File: config.mk
export PLATFORM = asap7
export DESIGN_NAME = v_tile_tx
export DESIGN_NICKNAME = d
export VERILOG_FILES = /design/src/rtl/v_tile_tx.sv
export SDC_FILE = /design/constraint.sdc
export NUM_CORES = 1
export LEC_CHECK = 0
export ABC_AREA = 1
export BUFFER_PORTS_ARGS = -buffer_cell BUFx2_ASAP7_75t_R
export CAP_MARGIN = 40
export CORE_MARGIN = 2
export CORE_UTILIZATION = 50
export CORNER = BC
export CTS_CLUSTER_SIZE = 14
export DETAILED_ROUTE_END_ITERATION = 10
export PLACE_DENSITY_LB_ADDON = 0.08
export SYNTH_ARGS = -nofsm -noshare
export SYNTH_HDL_FRONTEND = slang
export SYNTH_SLANG_ARGS = --single-unit
File: constraint.sdc
# times in ps, capacitances in fF
create_clock -name clk -period 620 [get_ports clk]
set_clock_uncertainty 10 [all_clocks]
set_input_delay 62 -clock clk [delete_from_list [all_inputs] [get_ports clk]]
set_output_delay 62 -clock clk [all_outputs]
set_load 5 [all_outputs]
File: src/rtl/v_tile_tx.sv
// v_tile_tx: transmit side of the CGRA tile network port.
// Adder results are staged, buffered in a small FIFO, then delivered serially
// (lowest destination index first) using the write_en / write_ack handshake.
module v_tile_tx #(
  parameter int unsigned width      = 16,
  parameter int unsigned num_inputs = 4,
  parameter int unsigned num_dests  = 4,
  parameter int unsigned fifo_depth = 4
) (
  input  logic                          clk,
  input  logic                          reset,
  input  logic                          in_valid,
  input  logic [width*num_inputs-1:0]   in_data,
  input  logic [3:0]                    in_dest,
  input  logic [num_dests-1:0]          write_rdy_i,
  input  logic [num_dests-1:0]          write_ack_i,
  output logic [num_dests-1:0]          write_en_o,
  output logic [width*num_inputs-1:0]   w_data_out,
  output logic                          busy,
  output logic                          overflow,
  output logic [15:0]                   sent_count
);

  localparam int unsigned DW = width * num_inputs;
  localparam int unsigned AW = $clog2(fifo_depth);
  localparam int unsigned CW = AW + 1;

  typedef enum logic [1:0] {
    IDLE = 2'd0,
    ARB  = 2'd1,
    SEND = 2'd2
  } state_e;

  // input staging register
  logic                 stg_vld_q;
  logic [DW-1:0]        stg_data_q;
  logic [num_dests-1:0] stg_mask_q;

  // result FIFO
  logic [DW-1:0]        mem_data_q [fifo_depth];
  logic [num_dests-1:0] mem_mask_q [fifo_depth];
  logic [AW-1:0]        wr_ptr_q, rd_ptr_q;
  logic [CW-1:0]        cnt_q, cnt_d;
  logic                 full, push, pop;
  logic [DW-1:0]        hd_data;
  logic [num_dests-1:0] hd_mask;

  // transfer FSM and registered outputs
  state_e               state_q, state_d;
  logic [DW-1:0]        hold_q, hold_d;
  logic [num_dests-1:0] mask_q, mask_d;
  logic [num_dests-1:0] en_q, en_d;
  logic [DW-1:0]        wdata_q, wdata_d;
  logic [15:0]          sent_q, sent_d;
  logic                 busy_q, busy_d;
  logic                 ovf_q;
  logic [num_dests-1:0] sel_oh;

  assign full    = (cnt_q == CW'(fifo_depth));
  // Fullness is judged on the pre-pop count, so a same-cycle pop never frees a slot.
  assign push    = stg_vld_q && !full;
  assign hd_data = mem_data_q[rd_ptr_q];
  assign hd_mask = mem_mask_q[rd_ptr_q];
  // Isolate the lowest pending destination bit.
  assign sel_oh  = mask_q & (~mask_q + num_dests'(1));

  // Stage incoming results, write them into the FIFO, track pointers and overflow.
  always_ff @(posedge clk or negedge reset) begin
    if (!reset) begin
      stg_vld_q  <= 1'b0;
      stg_data_q <= '0;
      stg_mask_q <= '0;
      wr_ptr_q   <= '0;
      rd_ptr_q   <= '0;
      cnt_q      <= '0;
      ovf_q      <= 1'b0;
      for (int unsigned i = 0; i < fifo_depth; i++) begin
        mem_data_q[i] <= '0;
        mem_mask_q[i] <= '0;
      end
    end else begin
      stg_vld_q  <= in_valid;
      stg_data_q <= in_data;
      stg_mask_q <= in_dest[num_dests-1:0];
      if (push) begin
        mem_data_q[wr_ptr_q] <= stg_data_q;
        mem_mask_q[wr_ptr_q] <= stg_mask_q;
        wr_ptr_q             <= wr_ptr_q + 1'b1;
      end
      if (stg_vld_q && full) begin
        ovf_q <= 1'b1;
      end
      if (pop) begin
        rd_ptr_q <= rd_ptr_q + 1'b1;
      end
      cnt_q <= cnt_d;
    end
  end

  // FIFO occupancy update.
  always_comb begin
    cnt_d = cnt_q;
    if (push && !pop) begin
      cnt_d = cnt_q + 1'b1;
    end else if (!push && pop) begin
      cnt_d = cnt_q - 1'b1;
    end
  end

  // FSM state and registered output flops.
  always_ff @(posedge clk or negedge reset) begin
    if (!reset) begin
      state_q <= IDLE;
      hold_q  <= '0;
      mask_q  <= '0;
      en_q    <= '0;
      wdata_q <= '0;
      sent_q  <= '0;
      busy_q  <= 1'b0;
    end else begin
      state_q <= state_d;
      hold_q  <= hold_d;
      mask_q  <= mask_d;
      en_q    <= en_d;
      wdata_q <= wdata_d;
      sent_q  <= sent_d;
      busy_q  <= busy_d;
    end
  end

  // Next-state logic: pop, arbitrate lowest pending bit, hold request until ack.
  always_comb begin
    state_d = state_q;
    hold_d  = hold_q;
    mask_d  = mask_q;
    en_d    = en_q;
    wdata_d = wdata_q;
    sent_d  = sent_q;
    pop     = 1'b0;
    unique case (state_q)
      IDLE: begin
        if (cnt_q != '0) begin
          pop     = 1'b1;
          hold_d  = hd_data;
          mask_d  = hd_mask;
          state_d = ARB;
        end
      end
      ARB: begin
        if (mask_q == '0) begin
          state_d = IDLE;
        end else if (|(write_rdy_i & sel_oh)) begin
          en_d    = sel_oh;
          wdata_d = hold_q;
          state_d = SEND;
        end
      end
      SEND: begin
        if (|(write_ack_i & en_q)) begin
          en_d    = '0;
          mask_d  = mask_q & ~en_q;
          sent_d  = sent_q + 16'd1;
          state_d = ARB;
        end
      end
      default: begin
        state_d = IDLE;
      end
    endcase
    busy_d = (cnt_d != '0) || (state_d != IDLE);
  end

  assign write_en_o = en_q;
  assign w_data_out = wdata_q;
  assign busy       = busy_q;
  assign overflow   = ovf_q;
  assign sent_count = sent_q;

endmodule

File: asap7_excerpts/config.mk
# Excerpt of asap7/config.mk
# A value set with ?= is a default, which the design's own settings replace.
export DONT_USE_CELLS          = *x1p*_ASAP7* *xp*_ASAP7*
export DONT_USE_CELLS          += SDF* ICG*
export IO_PLACER_H             ?= M4
export IO_PLACER_V             ?= M5
export MIN_ROUTING_LAYER       ?= M2
export MIN_CLK_ROUTING_LAYER   ?= M4
export MAX_ROUTING_LAYER       ?= M7
File: asap7_excerpts/tech.lef
# Excerpt of asap7/lef/asap7_tech_1x_201209.lef
LAYER M2
  TYPE ROUTING ;
  DIRECTION HORIZONTAL ;
  WIDTH 0.018 ;
  PITCH 0.045 0.036 ;
END M2
LAYER M3
  TYPE ROUTING ;
  DIRECTION VERTICAL ;
  PITCH 0.036 ;
  WIDTH 0.018 ;
END M3
LAYER M4
  TYPE ROUTING ;
  DIRECTION HORIZONTAL ;
  PITCH 0.048 ;
  WIDTH 0.024 ;
END M4
LAYER M5
  TYPE ROUTING ;
  DIRECTION VERTICAL ;
  PITCH 0.048 ;
  WIDTH 0.024 ;
END M5
LAYER M6
  TYPE ROUTING ;
  DIRECTION HORIZONTAL ;
  PITCH 0.064 ;
  WIDTH 0.032 ;
END M6
LAYER M7
  TYPE ROUTING ;
  DIRECTION VERTICAL ;
  PITCH 0.064 ;
  WIDTH 0.032 ;
  TYPE ROUTING ;
  DIRECTION VERTICAL ;
END M7
# Excerpt of asap7/lef/asap7sc7p5t_28_R_1x_220121a.lef
SITE asap7sc7p5t
  CLASS CORE ;
  SIZE 0.054 BY 0.270 ;
END asap7sc7p5t
File: asap7_excerpts/setRC.tcl
# Excerpt of asap7/setRC.tcl
# kohm/um and fF/um, for estimates until the routed wires are extracted.
set_layer_rc -layer M2 -resistance 4.62311E-02 -capacitance 1.84542E-01
set_layer_rc -layer M3 -resistance 3.63251E-02 -capacitance 1.53955E-01
set_layer_rc -layer M4 -resistance 2.03083E-02 -capacitance 1.89434E-01
set_layer_rc -layer M5 -resistance 1.93005E-02 -capacitance 1.71593E-01
set_layer_rc -layer M6 -resistance 1.18619E-02 -capacitance 1.76146E-01
set_layer_rc -layer M7 -resistance 1.25311E-02 -capacitance 1.47030E-01
set_wire_rc -signal -resistance 3.23151E-02 -capacitance 1.73323E-01
set_wire_rc -clock -resistance 5.13971E-02 -capacitance 1.44549E-01
File: asap7_excerpts/cells.lib
/* Parts of the Liberty data used for synthesis and timing (excerpt, values as in the source). It
   holds, for a selection of cell families, the type with the most total area after synthesis of run
   1. Some cells of the worst setup path after layout of run 1 are included. Delay tables are given
   for some arcs of that path, cut to the rows and columns near its slews and loads. Of an arc's
   conditions, only those that set its delay on the path are kept. The other tables are samples, cut
   to their first index points. Units and nominal conditions, the same in each file, are given once.
   Everything else is left out. */
/* asap7/lib/NLDM/asap7sc7p5t_AO_RVT_FF_nldm_211120.lib.gz */
library (asap7sc7p5t_AO_RVT_FF_nldm_211120) {
  delay_model : table_lookup;
  capacitive_load_unit (1,ff);
  leakage_power_unit : "1pW";
  time_unit : "1ps";
  voltage_unit : "1V";
  nom_temperature : 0;
  nom_voltage : 0.77;
  operating_conditions (PVT_0P77V_0C) {
    process : 1;
    temperature : 0;
    voltage : 0.77;
  }
  lu_table_template (delay_template_7x7_x1) {
    variable_1 : input_net_transition;
    variable_2 : total_output_net_capacitance;
  }
  power_lut_template (power_template_7x7_x1) {
    variable_1 : input_transition_time;
    variable_2 : total_output_net_capacitance;
  }
  cell (AO21x1_ASAP7_75t_R) {
    area : 0.08748;
    leakage_power () {
      value : 82.0151;
    }
    pin (Y) {
      direction : output;
      function : "(A1 * A2) + (B)";
      timing () {
        related_pin : "B";
        timing_sense : positive_unate;
        timing_type : combinational;
        when : "(!A1 * A2)";
        cell_rise (delay_template_7x7_x1) {
          index_1 ("20, 40");
          index_2 ("0.72, 1.44");
          values ( \
            "13.9533, 16.1035", \
            "16.7949, 18.9545" \
          );
        }
      }
      internal_power () {
        related_pin : "B";
        when : "(!A1 * !A2)";
        rise_power (power_template_7x7_x1) {
          index_1 ("5, 10");
          index_2 ("0.72, 1.44");
          values ( \
            "0.124563, 0.130423", \
            "0.118582, 0.123404" \
          );
        }
      }
    }
    pin (A1) {
      direction : input;
      capacitance : 0.620008;
    }
    pin (A2) {
      direction : input;
      capacitance : 0.634173;
    }
    pin (B) {
      direction : input;
      capacitance : 0.634463;
    }
  }
}
/* asap7/lib/NLDM/asap7sc7p5t_INVBUF_RVT_FF_nldm_220122.lib.gz */
library (asap7sc7p5t_INVBUF_RVT_FF_nldm_211120) {
  lu_table_template (delay_template_7x7_x1) {
    variable_1 : input_net_transition;
    variable_2 : total_output_net_capacitance;
  }
  cell (BUFx3_ASAP7_75t_R) {
    area : 0.08748;
    pin (Y) {
      direction : output;
      function : "A";
      timing () {
        related_pin : "A";
        timing_sense : positive_unate;
        timing_type : combinational;
        cell_fall (delay_template_7x7_x1) {
          index_1 ("5, 10, 20, 40");
          index_2 ("11.52, 23.04, 46.08, 92.16");
          values ( \
            "21.2998, 30.376, 48.2728, 83.9723", \
            "22.91, 31.9999, 49.9048, 85.5989", \
            "26.0084, 35.091, 52.977, 88.6855", \
            "30.9357, 40.0614, 57.9568, 93.6266" \
          );
        }
      }
    }
    pin (A) {
      direction : input;
      capacitance : 0.693513;
    }
  }
  cell (INVx1_ASAP7_75t_R) {
    area : 0.04374;
    pin (Y) {
      direction : output;
      function : "!A";
      timing () {
        related_pin : "A";
        timing_sense : negative_unate;
        timing_type : combinational;
        cell_fall (delay_template_7x7_x1) {
          index_1 ("5, 10, 20");
          index_2 ("11.52, 23.04, 46.08");
          values ( \
            "29.7051, 56.2699, 109.458", \
            "31.2557, 57.8164, 110.967", \
            "34.4354, 61.0358, 114.182" \
          );
        }
      }
    }
    pin (A) {
      direction : input;
      capacitance : 0.683716;
    }
  }
}
/* asap7/lib/NLDM/asap7sc7p5t_SIMPLE_RVT_FF_nldm_211120.lib.gz */
library (asap7sc7p5t_SIMPLE_RVT_FF_nldm_250407) {
  lu_table_template (delay_template_7x7) {
    variable_1 : input_net_transition;
    variable_2 : total_output_net_capacitance;
  }
  cell (NOR2x1_ASAP7_75t_R) {
    area : 0.08748;
    cell_leakage_power : 45.8729;
    leakage_power () {
      value : 45.8729;
    }
    pin (Y) {
      direction : output;
      function : "(!A * !B)";
      timing () {
        related_pin : "B";
        timing_sense : negative_unate;
        timing_type : combinational;
        cell_rise (delay_template_7x7) {
          index_1 ("80, 160, 320");
          index_2 ("0.72, 1.44, 2.88");
          values ( \
            "14.5919, 19.3293, 27.0275", \
            "18.7822, 24.9336, 34.8863", \
            "24.3169, 32.3296, 45.2711" \
          );
        }
      }
    }
    pin (A) {
      direction : input;
      capacitance : 1.08944;
    }
    pin (B) {
      direction : input;
      capacitance : 1.10419;
    }
  }
  cell (OR4x2_ASAP7_75t_R) {
    area : 0.11664;
    pin (Y) {
      direction : output;
      function : "(A) + (B) + (C) + (D)";
      timing () {
        related_pin : "C";
        timing_sense : positive_unate;
        timing_type : combinational;
        cell_fall (delay_template_7x7) {
          index_1 ("40, 80, 160");
          index_2 ("1.44, 2.88");
          values ( \
            "37.1491, 40.4303", \
            "42.4906, 45.891", \
            "51.7701, 55.3121" \
          );
        }
      }
    }
    pin (A) {
      direction : input;
      capacitance : 0.656953;
    }
    pin (B) {
      direction : input;
      capacitance : 0.61397;
    }
    pin (C) {
      direction : input;
      capacitance : 0.611683;
    }
    pin (D) {
      direction : input;
      capacitance : 0.629715;
    }
  }
}
/* asap7/lib/NLDM/asap7sc7p5t_SEQ_RVT_FF_nldm_220123.lib */
library (asap7sc7p5t_SEQ_RVT_FF_nldm_220123) {
  lu_table_template (delay_template_7x7) {
    variable_1 : input_net_transition;
    variable_2 : total_output_net_capacitance;
  }
  power_lut_template (passive_power_template_7x1) {
    variable_1 : input_transition_time;
  }
  cell (DFFASRHQNx1_ASAP7_75t_R) {
    area : 0.37908;
    leakage_power () {
      value : 190.671;
    }
    pin (QN) {
      direction : output;
      function : "IQN";
      timing () {
        related_pin : "CLK";
        timing_sense : non_unate;
        timing_type : rising_edge;
        cell_rise (delay_template_7x7) {
          index_1 ("5, 10");
          index_2 ("1.44, 2.88");
          values ( \
            "40.4758, 46.3054", \
            "42.001, 47.8334" \
          );
        }
      }
    }
    pin (CLK) {
      direction : input;
      capacitance : 0.503152;
      internal_power () {
        when : "(!D * !RESETN * !SETN * !QN)";
        rise_power (passive_power_template_7x1) {
          index_1 ("5, 10, 20");
          values ( \
            "0.3345, 0.32966, 0.324972" \
          );
        }
      }
    }
    pin (D) {
      direction : input;
      capacitance : 0.623429;
    }
    pin (RESETN) {
      direction : input;
      capacitance : 0.802909;
    }
    pin (SETN) {
      direction : input;
      capacitance : 1.16446;
    }
    ff (IQN,IQNN) {
      clear : "!SETN";
      clocked_on : "CLK";
      next_state : "!D";
      preset : "!RESETN";
    }
  }
}
# Use of the excerpt's cells after synthesis of run 1

Instances and area:

| library cell     | number | area (µm²) |
|---|---|---|
| DFFASRHQNx1      | 504    | 191.056 |
| AO21x1           | 403    | 35.254 |
| NOR2x1           | 356    | 31.143 |
| INVx1            | 343    | 15.003 |
| BUFx3            | 17     | 1.487 |
| other types (24) | 564    | 58.582 |
| all cells        | 2187   | 332.526 |

# Worst setup path after layout of run 1, arc by arc

Extracted parasitics: loads include the wires, and delays are computed at the effective capacitance, not at the whole load.

Path type: flip-flop to flip-flop
Launch clock arrival: 70.6 ps

Arc by arc:

| library cell | arc       | edges        | input wire delay (ps) | input slew (ps) | load capacitance (fF) | arc delay (ps) | output arrival (ps) |
|---|---|---|---|---|---|---|---|
| DFFASRHQNx1  | CLK -> QN | rise -> rise | 0.0                   | 9.9             | 1.46                  | 42.0           | 112.6 |
| INVx1        | A -> Y    | rise -> fall | 0.1                   | 18.5            | 18.64                 | 47.3           | 160.0 |
| OR4x2        | C -> Y    | fall -> fall | 3.9                   | 102.5           | 0.79                  | 43.5           | 207.5 |
| BUFx3        | A -> Y    | fall -> fall | 0.1                   | 11.5            | 42.58                 | 39.1           | 246.6 |
| BUFx6f       | A -> Y    | fall -> fall | 13.2                  | 91.5            | 38.30                 | 34.4           | 294.2 |
| BUFx16f      | A -> Y    | fall -> fall | 4.1                   | 45.7            | 71.11                 | 27.8           | 326.0 |
| NOR2x1       | B -> Y    | fall -> rise | 52.3                  | 164.9           | 0.75                  | 19.2           | 397.5 |
| AO21x1       | B -> Y    | rise -> rise | 0.1                   | 28.4            | 0.69                  | 15.0           | 412.6 |

Data arrival time: 412.7 ps
Data required time: 664.0 ps
Slack: 251.3 ps

==> results of run 1 <==
[cells by family (layout without fill, tap and decap cells)]
group	Yosys count	count (layout)	synth area share, %
AOI/OAI and AO/OA	741	741	22.02
DFF	504	504	57.46
buffers and inverters	484	791	7.770
and+or+nand+nor	439	439	11.88
xor gates and xnor gates	18	18	0.8682
other	1	504	0.01315
[cells in the final DEF, fill, tap and decap left out]
cell         netlist  final
INVx8              0      1
AOI211x1           1      1
BUFx6f             3      9
NAND3x1            5      5
AO21x2            10     10
TIEHIx1            1    504
OA211x2           32     32
NAND2x1           54     54
AO21x1           403    403
INVx1            343    341
AOI21x1            6      6
NOR2x1           356    356
NOR3x1             4      4
BUFx2            118    369
XOR2x2            18     18
AND2x2             3      3
NOR2x2             3      3
NAND2x2            4      4
INVx3              1      3
AOI22x1            2      2
BUFx3             17     12
DFFASRHQNx1      504    504
BUFx16f            0     49
AO221x1           33     33
OR2x2              2      2
OAI22x1            3      3
AND3x1             6      6
OR4x2              0      2
OA21x2           171    171
BUFx10             0      1
OAI21x1           80     80
BUFx8              0      6
[routing by layer]
| layer | track usage (%) | vias up | wire (um) |
|---|---|---|---|
| M1 | - | 8053 | - |
| M2 | 22.29 | 12767 | 2636 |
| M3 | 19.20 | 1213 | 3469 |
| M4 | 1.780 | 172 | 582 |
| M5 | 1.659 | 2 | 171 |
| M6 | 0 | 0 | 0 |
| M7 | 0 | - | 0 |
[power groups by stage]
| stage | Sequential [uW] | Combinational, uW | Clock (uW) |
|---|---|---|---|
| after CTS | 2060 | 2570 | 1050 |
| after global routing | 2090 | 2690 | 1090 |
| after global placement | 2080 | 2480 | 0 |
| after detailed placement | 2090 | 2530 | 0 |
| final | 2060 | 2570 | 1040 |
| after floorplan | 2040 | 2200 | 0 |
[per-stage QoR]
| stage | hold slack, ps | power [uW] | std cells | instance area (sq um) | setup slack [ps] |
|---|---|---|---|---|---|
| detailed placement | 27.76 | 4613 | 2982 | 368.6 | 294.2 |
| global route | 1.702 | 5865 | 3233 | 397.1 | 245.9 |
| CTS | 0.1207 | 5681 | 3231 | 396.7 | 288.5 |
| global placement | 27.61 | 4556 | 2971 | 365.2 | 254.2 |
| finish | 3.083 | 5674 | 3233 | 397.1 | 251.3 |
| floorplan | 26.17 | 4233 | 2690 | 354.5 | 390.0 |
[synthesized netlist by cell type]
cell / count / area, sq um
OA21x2: 171 / 17.45
AOI21x1: 6 / 0.6998
NOR2x2: 3 / 0.4374
AO21x1: 403 / 35.25
OAI21x1: 80 / 9.331
OR2x2: 2 / 0.1750
AOI22x1: 2 / 0.2916
DFFASRHQNx1: 504 / 191.1
AOI211x1: 1 / 0.1750
AO21x2: 10 / 1.021
NAND3x1: 5 / 0.8019
XOR2x2: 18 / 2.887
NAND2x1: 54 / 4.724
BUFx3: 17 / 1.487
AND3x1: 6 / 0.5249
INVx1: 343 / 15.00
NAND2x2: 4 / 0.5832
NOR3x1: 4 / 0.6415
NOR2x1: 356 / 31.14
OR4x1: 2 / 0.2041
AO221x1: 33 / 4.811
INVx3: 1 / 0.07290
OA211x2: 32 / 3.732
BUFx4f: 2 / 0.2333
AND2x2: 3 / 0.2624
BUFx6f: 3 / 0.4374
BUFx2: 118 / 8.602
TIEHIx1: 1 / 0.04374
OAI22x1: 3 / 0.4374
[worst max-delay path, delay by kind of cell, from the launching register on]
kind            cells  cell delay (ps)
buf+inv             4              149
compound gates      1               15
flops               1               42
simple gates        2               63
[flip-flops by register name, indices dropped and copies added (netlist names), 16 cells and up]
signal / flops
mem_data_q: 256
stg_data_q: 64
hold_q: 64
sent_count: 16
mem_mask_q: 16
w_data_out: 64
[worst min-delay path by stage]
stage                                    from                   endpoint  slack, ps  cells after the start
detailed placement  write_en_o[0]$_DFFE_PN0P_  write_en_o[0]$_DFFE_PN0P_         28                      1
finish                             in_dest[0]    stg_mask_q[0]$_DFF_PN0_          3                      3
global route                   write_rdy_i[3]       state_q[0]$_DFF_PN0_          2                      4
CTS                               in_data[44]   stg_data_q[44]$_DFF_PN0_        0.1                      3
floorplan           write_en_o[2]$_DFFE_PN0P_  write_en_o[2]$_DFFE_PN0P_         26                      1
global placement    write_en_o[2]$_DFFE_PN0P_  write_en_o[2]$_DFFE_PN0P_         28                      1
[area by class of cell]
| cell class | count | area [sq um] |
|---|---|---|
| fillers | 3465 | 255.3 |
| clock buffers | 43 | 13.06 |
| inverters | 344 | 15.13 |
| repair buffers | 403 | 33.17 |
| flip-flops and latches | 504 | 191.1 |
| tie cells | 504 | 22.05 |
| well taps | 236 | 6.882 |
| multi-input cells | 1198 | 115.6 |
| clock inverters | 1 | 0.1458 |
==> impl_metrics.py, run 1 <==
metrics = {
    "outcome": {
        "status": "finished, final reports clean",
    },
    "power": {
        "pwr-share-seq_pct": 36.3,
        "combPwrFrac_pct": 45.3,
        "power.leakage_uw": 0.1673,
        "ir_drop_v": 0.004956,
        "internal_power_uw": 3583,
        "clkPwrFrac_pct": 18.3,
        "p_per_area_nw_per_um2": 14290,
        "switching_share_pct": 36.85,
        "switchingPower_uw": 2091,
    },
    "global_route": {
        "grt-ovfl-total": 0,
        "grt_start_max_net_pins": 99,
        "grt_pass1_wl_um": 10860,
        "grt_pass1_vias": 20415,
        "grt_usage_pct": 9.190,
    },
    "synthesis": {
        "ys_types": 29,
        "synth-seq-cells": 504,
        "syn_area_sq_um": 332.5,
        "ys_warn_count": 1,
        "ys_seq_area_share_pct": 57.46,
        "netlist_instances": 2187,
        "avgSynthCellArea_sq_um": 0.1520,
    },
    "final_layout": {
        "drive_above_1_share_pct": 23.19,
        "nets": 3075,
        "n_antenna_cell": 0,
        "fin_util_pct": 60.87,
        "syn2layout_area_growth_pct": 19.42,
    },
    "drt": {
        "drc": 0,
        "dr.first_iter.drc_count": 645,
        "drtPass1Iterations": 4,
        "antenna_left": 0,
        "wire_per_inst_um": 2.122,
        "dr_total_vias": 22207,
        "drt_wl_total_um": 6860,
        "avgViaCountPerCell": 6.869,
    },
    "worst_setup_path": {
        "crit_path_top_delay_cell": "INVx1",
        "worstReg2RegStart": "wr_ptr_q[1]$_DFFE_PN0P_",
        "slowest_delay_ps": 47,
        "required_ps": 664,
        "path_class": "reg -> reg",
        "arrival_ps": 413,
        "cp-start-kind": "register",
        "r2r_end": "mem_data_q[232]$_DFFE_PN0P_",
        "cp_max_fo": 66,
        "crit_end": "mem_data_q[232]$_DFFE_PN0P_",
        "r2r_cells": 7,
        "crit_start": "wr_ptr_q[1]$_DFFE_PN0P_",
        "worstSetupEndpointType": "register",
        "crit_chain": "INVx1, OR4x2, BUFx3, BUFx6f, BUFx16f, NOR2x1, AO21x1",
        "r2r_setup_slack_ps": 251,
    },
    "die": {
        "die_w_um": 29.79,
        "die_height_um": 29.79,
        "die_area_sq_um": 887.3,
        "ioPinCount": 165,
        "row_count": 94,
        "core_sq_um": 652.4,
        "initial_utilization_pct": 50.97,
    },
    "flow_run": {
        "cap_violations": 0,
    },
    "clock_network": {
        "clk_latency_ps": 73,
        "path_clk_slew_ps": 13,
        "clock_path_buffers": 3,
        "root_buffer": "BUFx8",
        "post_cts_resized": 0,
        "cts_hold_buf": 205,
        "cts_tree": "built",
        "h-tree-depth": 2,
        "post-cts-setup-buffers": 0,
        "numCtsBuffers": 41,
        "clkSinkCount": 504,
    },
    "sta": {
        "rsz0062_at_grt": "false",
        "fin_crit_sh_pct": 59.47,
        "relSlewSlack_pct": 27.54,
        "fin_setup_tns_ps": 0,
        "period_minus_slack_ps": 368.7,
        "hold_viol": 0,
        "finalSetupViolCount": 0,
        "fmaxAchievable_mhz": 2712,
        "slew_violations": 0,
        "worst_pin_slew_ps": 231.9,
    },
    "place": {
        "gp_congestion": 0.5455,
        "port_buffers": 164,
        "place_hpwl_um": 4256,
    },
    "worst_hold_path": {
        "hp-class": "in -> reg",
    },
}
Note: power is estimated with default switching activity, not from simulation.
==> run 2, diff against run 1 <==
--- a/config.mk
+++ b/config.mk
@@ -5,7 +5,7 @@
 export SDC_FILE = /design/constraint.sdc
 export NUM_CORES = 1
 export LEC_CHECK = 0
-export ABC_AREA = 1
+export ABC_AREA = 0
 export BUFFER_PORTS_ARGS = -buffer_cell BUFx2_ASAP7_75t_R
 export CAP_MARGIN = 40
 export CORE_MARGIN = 2
==> constraint.sdc (replaced) <==
# times in ps, capacitances in fF
create_clock -name clk -period 370 [get_ports clk]
set_clock_uncertainty 10 [all_clocks]
set_input_delay 37 -clock clk [delete_from_list [all_inputs] [get_ports clk]]
set_output_delay 37 -clock clk [all_outputs]
set_load 5 [all_outputs]
==> impl_metrics.py, run 2 <==
metrics = {
    "flow_run": {
        "cap_violations": 0,
    },
    "synthesis": {
        "ys_seq_area_share_pct": 57.42,
        "avgSynthCellArea_sq_um": 0.1654,
        "netlist_instances": 2012,
        "synthMostInstantiatedCell": "DFFASRHQNx1",
        "synth_top_area_share_pct": 57.42,
        "ys_types": 29,
        "synth-seq-cells": 504,
        "synth_top_cell_by_area": "DFFASRHQNx1",
        "ys_warn_count": 1,
        "synth_flop_cell": "DFFASRHQNx1",
        "synth_common_cells": "504 x DFFASRHQNx1, 361 x AOI21x1, 334 x AND2x2",
        "syn_area_sq_um": 332.7,
        "async_flop_share_pct": 100.0,
        "synth.area.top_cells": "DFFASRHQNx1 57%, AOI21x1 13%, AND2x2 8.8%, BUFx2 3.1%, OA211x2 2.5%",
    },
    "sta": {
        "relSlewSlack_pct": 29.46,
        "fin_crit_sh_pct": 77.35,
        "hold_viol": 0,
        "fin_setup_tns_ps": 0,
        "period_minus_slack_ps": 286.2,
        "rsz0062_at_grt": "false",
        "finalSetupViolCount": 0,
        "fmaxAchievable_mhz": 3494,
        "slew_violations": 0,
        "worst_pin_slew_ps": 225.7,
    },
    "clock_network": {
        "root_buffer": "BUFx8",
        "numCtsBuffers": 41,
        "post-cts-setup-buffers": 0,
        "clock_path_buffers": 3,
        "clkSinkCount": 504,
        "cts_tree": "built",
        "clk_latency_ps": 72,
        "path_clk_slew_ps": 11,
        "h-tree-depth": 2,
    },
    "final_layout": {
        "syn2layout_area_growth_pct": 22.59,
        "regMostFlops": "mem_data_q",
        "nets": 3054,
        "mostFrequentLayoutCells": "515 x BUFx2, 504 x DFFASRHQNx1, 504 x TIEHIx1, 361 x AOI21x1, 334 x AND2x2",
        "final.fill_count": 3307,
        "final_common_cell": "BUFx2",
        "n_antenna_cell": 0,
        "layout.cells.non_filler": 3212,
        "largest_register_ffs": 256,
        "drive_above_1_share_pct": 38.07,
    },
    "place": {
        "dp_cells": 2815,
        "place_hpwl_um": 4490,
        "port_buffers": 164,
        "gp_congestion": 0.5540,
    },
    "worst_hold_path": {
        "hp-class": "in -> reg",
    },
    "drt": {
        "wire_per_inst_um": 2.304,
        "avgViaCountPerCell": 7.005,
        "antenna_left": 0,
        "drtPass1Iterations": 4,
        "dr.first_iter.drc_count": 618,
        "dr_total_vias": 22499,
        "drt_wl_total_um": 7400,
        "drc": 0,
    },
    "die": {
        "ioPinCount": 165,
        "die_height_um": 29.80,
        "initial_utilization_pct": 51.00,
        "row_count": 94,
        "core_sq_um": 652.4,
        "die_w_um": 29.80,
        "die_area_sq_um": 887.7,
    },
    "global_route": {
        "grt_usage_pct": 9.942,
        "grt_pass1_wl_um": 11580,
        "grt_start_max_net_pins": 113,
        "grt-ovfl-total": 0,
        "grt_pass1_vias": 20628,
    },
    "power": {
        "power.leakage_uw": 0.1997,
        "p_per_area_nw_per_um2": 24690,
        "ir_drop_v": 0.008300,
    },
    "worst_setup_path": {
        "required_ps": 413,
        "arrival_ps": 329,
        "cp-start-kind": "register",
        "worstSetupEndpointType": "register",
        "path_class": "reg -> reg",
        "cp_max_fo": 34,
    },
    "outcome": {
        "status": "finished, final reports clean",
    },
}
run 2: changes by cell type in the layout (fill, tap and decap cells not counted), moves of 40 or more:
cell	change
AND3x1	+64
AO21x1	-329
BUFx2	+146
AOI21x1	+355
OA211x2	+40
AND2x2	+331
INVx1	-200
NOR2x1	-319
OAI21x1	-75
OA21x2	-122
run 2: kinds of logic after synthesis:
kind of cell	count (synthesis)	synth area share, %
AOI/OAI and AO/OA	606	20.79
and+or+nand+nor	594	15.80
DFF	504	57.42
buffers and inverters	289	5.092
xor gates and xnor gates	18	0.8808
other	1	0.01315
run 2: repair_timing:
action                                 CTS  global route
gates resized for setup                  0             0
hold buffers                           352             0
endpoints found under the hold margin  133             0
run 2: metrics by stage:
stage          worst slack [ps]  total power [uW]  hold slack (ps)  util (%)  area (sq um)
2_1_floorplan             140.0              7594            10.10         -         354.7
3_3_place_gp              96.95              8217            27.77     56.47         368.4
3_5_place_dp              93.86              8276            28.10     56.51         368.7
4_1_cts                   89.42             10090            1.237     62.47         407.6
5_1_grt                   78.75             10410            2.212     62.52         407.9
6_report                  83.80             10070            7.413     62.52         407.9
run 2: layer usage:
layer | track usage [%] | wire [um] | up-vias
M7 | 0 | 0 | -
M6 | 0 | 0 | 0
M5 | 1.707 | 175 | 0
M4 | 2.136 | 724 | 159
M3 | 20.50 | 3706 | 1349
M2 | 24.35 | 2793 | 12936
M1 | - | - | 8055
run 2: critical path: stages (launching register included):
cell	delay, ps
DFFASRHQNx1	61
NAND2x1	29
OA21x2	45
AND2x2	63
AO221x1	41
run 2: final timing paths:
| path | from | to | slack (ps) | cells after the start |
|---|---|---|---|---|
| min in group asynchronous | reset | mem_data_q[183]$_DFFE_PN0P_ | 9 | 5 |
| max in group asynchronous | reset | busy$_DFF_PN0_ | 259 | 5 |
| setup / recovery | cnt_q[0]$_DFF_PN0_ | hold_q[38]$_DFFE_PN0P_ | 84 | 4 |
| hold reg to reg | hold_q[41]$_DFFE_PN0P_ | w_data_out[41]$_DFFE_PN0P_ | 27 | 1 |
| setup reg to reg | cnt_q[0]$_DFF_PN0_ | hold_q[38]$_DFFE_PN0P_ | 84 | 4 |
| hold / removal | write_rdy_i[1] | w_data_out[55]$_DFFE_PN0P_ | 7 | 5 |
run 2: layout make-up:
| type | instances | area, sq um | area share, % |
|---|---|---|---|
| clock buffer | 43 | 13.06 | 3.203 |
| sequential | 504 | 191.1 | 46.84 |
| tap | 236 | 6.882 | 1.687 |
| multi-input combinational | 1218 | 124.9 | 30.62 |
| tie | 504 | 22.05 | 5.405 |
| inverter | 143 | 6.284 | 1.541 |
| timing repair buffer | 563 | 43.52 | 10.67 |
| clock inverter | 1 | 0.1458 | 0.03575 |
run 2: power breakdown:
group / switching [uW] / internal (uW)
Combinational: 2240 / 1970
Sequential: 730 / 3390
Clock: 747 / 1000
==> run 3, diff against run 2 <==
==> constraint.sdc (replaced) <==
# times in ps, capacitances in fF
create_clock -name clk -period 260 [get_ports clk]
set_clock_uncertainty 10 [all_clocks]
set_input_delay 26 -clock clk [delete_from_list [all_inputs] [get_ports clk]]
set_output_delay 26 -clock clk [all_outputs]
set_load 5 [all_outputs]
==> impl_metrics.py, run 3 (synthesized netlist as in run 2, its figures left out) <==
metrics = {
    "place": {
        "port_buffers": 164,
        "dp_slack_ps": 22.24,
        "place_hpwl_um": 4741,
        "gp_congestion": 0.5615,
    },
    "worst_setup_path": {
        "slowest_delay_ps": 45,
        "cp_max_fo": 38,
        "r2r_end": "w_data_out[34]$_DFFE_PN0P_",
        "path_class": "reg -> reg",
        "required_ps": 303,
        "worstReg2RegStart": "mask_q[1]$_DFFE_PN0P_",
        "cp_top_family": "simple AND/OR/NAND/NOR gates",
        "r2r_setup_slack_ps": 12,
        "crit_path_top_delay_cell": "DFFASRHQNx1",
        "arrival_ps": 291,
        "critPathBufInv": 2,
        "worstSetupEndpointType": "register",
        "crit_top_cell": "AND3x1",
        "crit_chain": "AND3x1, INVx1, OR5x2, BUFx3, AND3x1, AOI21x1",
        "cp-start-kind": "register",
        "r2r_cells": 6,
    },
    "final_layout": {
        "nets": 3165,
        "regMostFlops": "mem_data_q",
        "mostFrequentLayoutCells": "590 x BUFx2, 504 x DFFASRHQNx1, 504 x TIEHIx1, 361 x AOI21x1, 334 x AND2x2",
        "fin_util_pct": 63.91,
        "n_antenna_cell": 0,
        "syn2layout_area_growth_pct": 25.32,
        "largest_register_ffs": 256,
        "drive_above_1_share_pct": 40.30,
        "final_common_cell": "BUFx2",
    },
    "flow_run": {
        "cap_violations": 0,
    },
    "die": {
        "die_height_um": 29.80,
        "die_w_um": 29.80,
        "core_sq_um": 652.4,
        "die_area_sq_um": 887.7,
        "ioPinCount": 165,
        "row_count": 94,
        "initial_utilization_pct": 51.00,
    },
    "drt": {
        "drtPass1Iterations": 4,
        "drc": 0,
        "avgViaCountPerCell": 7.008,
        "dr_total_vias": 23289,
        "drt_wl_total_um": 7715,
        "dr.first_iter.drc_count": 559,
        "wire_per_inst_um": 2.322,
        "antenna_left": 0,
    },
    "power": {
        "power.leakage_uw": 0.2062,
        "ir_drop_v": 0.01607,
        "p_per_area_nw_per_um2": 34810,
    },
    "worst_hold_path": {
        "hold_start": "write_ack_i[1]",
        "hold_depth": 5,
        "holdPathEnd": "sent_count[7]$_DFFE_PN0P_",
        "hp-class": "in -> reg",
    },
    "sta": {
        "rsz0062_at_grt": "false",
        "fin_hold_ws_ps": 5.597,
        "hold_viol": 0,
        "fin_crit_sh_pct": 95.40,
        "fin_setup_tns_ps": 0,
        "period_minus_slack_ps": 248.0,
        "worst_pin_slew_ps": 123.7,
        "finalSetupViolCount": 0,
        "worst_slack_ps": 11.96,
        "relSlewSlack_pct": 61.33,
        "slew_violations": 0,
        "fmaxAchievable_mhz": 4032,
    },
    "clock_network": {
        "clk_latency_ps": 75,
        "clkSinkCount": 504,
        "path_clk_slew_ps": 10,
        "root_buffer": "BUFx8",
        "clock_path_buffers": 3,
        "post_cts_resized": 0,
        "cts_tree": "built",
        "numCtsBuffers": 41,
        "h-tree-depth": 2,
    },
    "global_route": {
        "grt_pass1_vias": 21194,
        "grt_pass1_wl_um": 11900,
        "grt-ovfl-total": 0,
        "grt_start_max_net_pins": 60,
        "grt_usage_pct": 10.27,
    },
    "outcome": {
        "status": "finished, final reports clean",
    },
}
run 3: changes by cell type in the layout (fill, tap and decap cells not counted), sizes merged:
cell / before / now
BUF: 606 / 717
run 3: what timing repair did:
action                    in CTS  in global routing
setup buffers                  0                  0
hold endpoints to repair     247                  0
hold buffers                 427                  0
run 3: worst max path at each step:
stage / depth (start not counted) / startpoint / endpoint
after global placement: 5 / sent_count[2]$_DFFE_PN0P_ / sent_count[14]$_DFFE_PN0P_
after detailed placement: 5 / sent_count[2]$_DFFE_PN0P_ / sent_count[14]$_DFFE_PN0P_
after CTS: 5 / sent_count[2]$_DFFE_PN0P_ / sent_count[14]$_DFFE_PN0P_
final: 6 / mask_q[1]$_DFFE_PN0P_ / w_data_out[34]$_DFFE_PN0P_
after floorplan: 5 / sent_count[2]$_DFFE_PN0P_ / sent_count[14]$_DFFE_PN0P_
after global routing: 5 / cnt_q[2]$_DFF_PN0_ / hold_q[18]$_DFFE_PN0P_
run 3: report_power, final:
| group | switching, uW | internal (uW) | leakage, uW | total (uW) |
|---|---|---|---|---|
| clock network | 1070 | 1420 | 0.0133 | 2500 |
| registers | 1010 | 4820 | 0.0611 | 5830 |
| logic | 3270 | 2920 | 0.132 | 6190 |
run 3: metrics by stage:
| stage | instance area [sq um] | instances | total power (uW) |
|---|---|---|---|
| 3_5_place_dp | 372.3 | 2851 | 11910 |
| 2_1_floorplan | 354.7 | 2515 | 10810 |
| 3_3_place_gp | 372.3 | 2851 | 11820 |
| 6_report | 417.0 | 3323 | 14510 |
| 4_1_cts | 416.6 | 3322 | 14530 |
| 5_1_grt | 417.0 | 3323 | 14970 |
run 3: layout make-up:
cell class / instances / area (sq um)
Fill cell: 3228 / 235.4
Sequential cell: 504 / 191.1
Multi-Input combinational cell: 1218 / 124.9
Timing Repair Buffer: 674 / 52.60
Tie cell: 504 / 22.05
Clock buffer: 43 / 13.06
Tap cell: 236 / 6.882
Inverter: 143 / 6.284
Clock inverter: 1 / 0.1458
run 3: worst min-delay path, stage by stage:
cell and delay, ps:
BUFx2 10, AO22x1 18, OAI21x1 24, OAI21x1 7, AND2x2 14
run 3: metal layers:
metal	share of wire (%)	wire length, um	GRT usage (%)	vias to the layer above
M7	0	0	0	-
M6	0	0	0	0
M5	2.2	169	1.747	2
M4	10	788	1.733	175
M3	50	3893	21.43	1492
M2	37	2863	25.27	13344
M1	-	-	-	8276
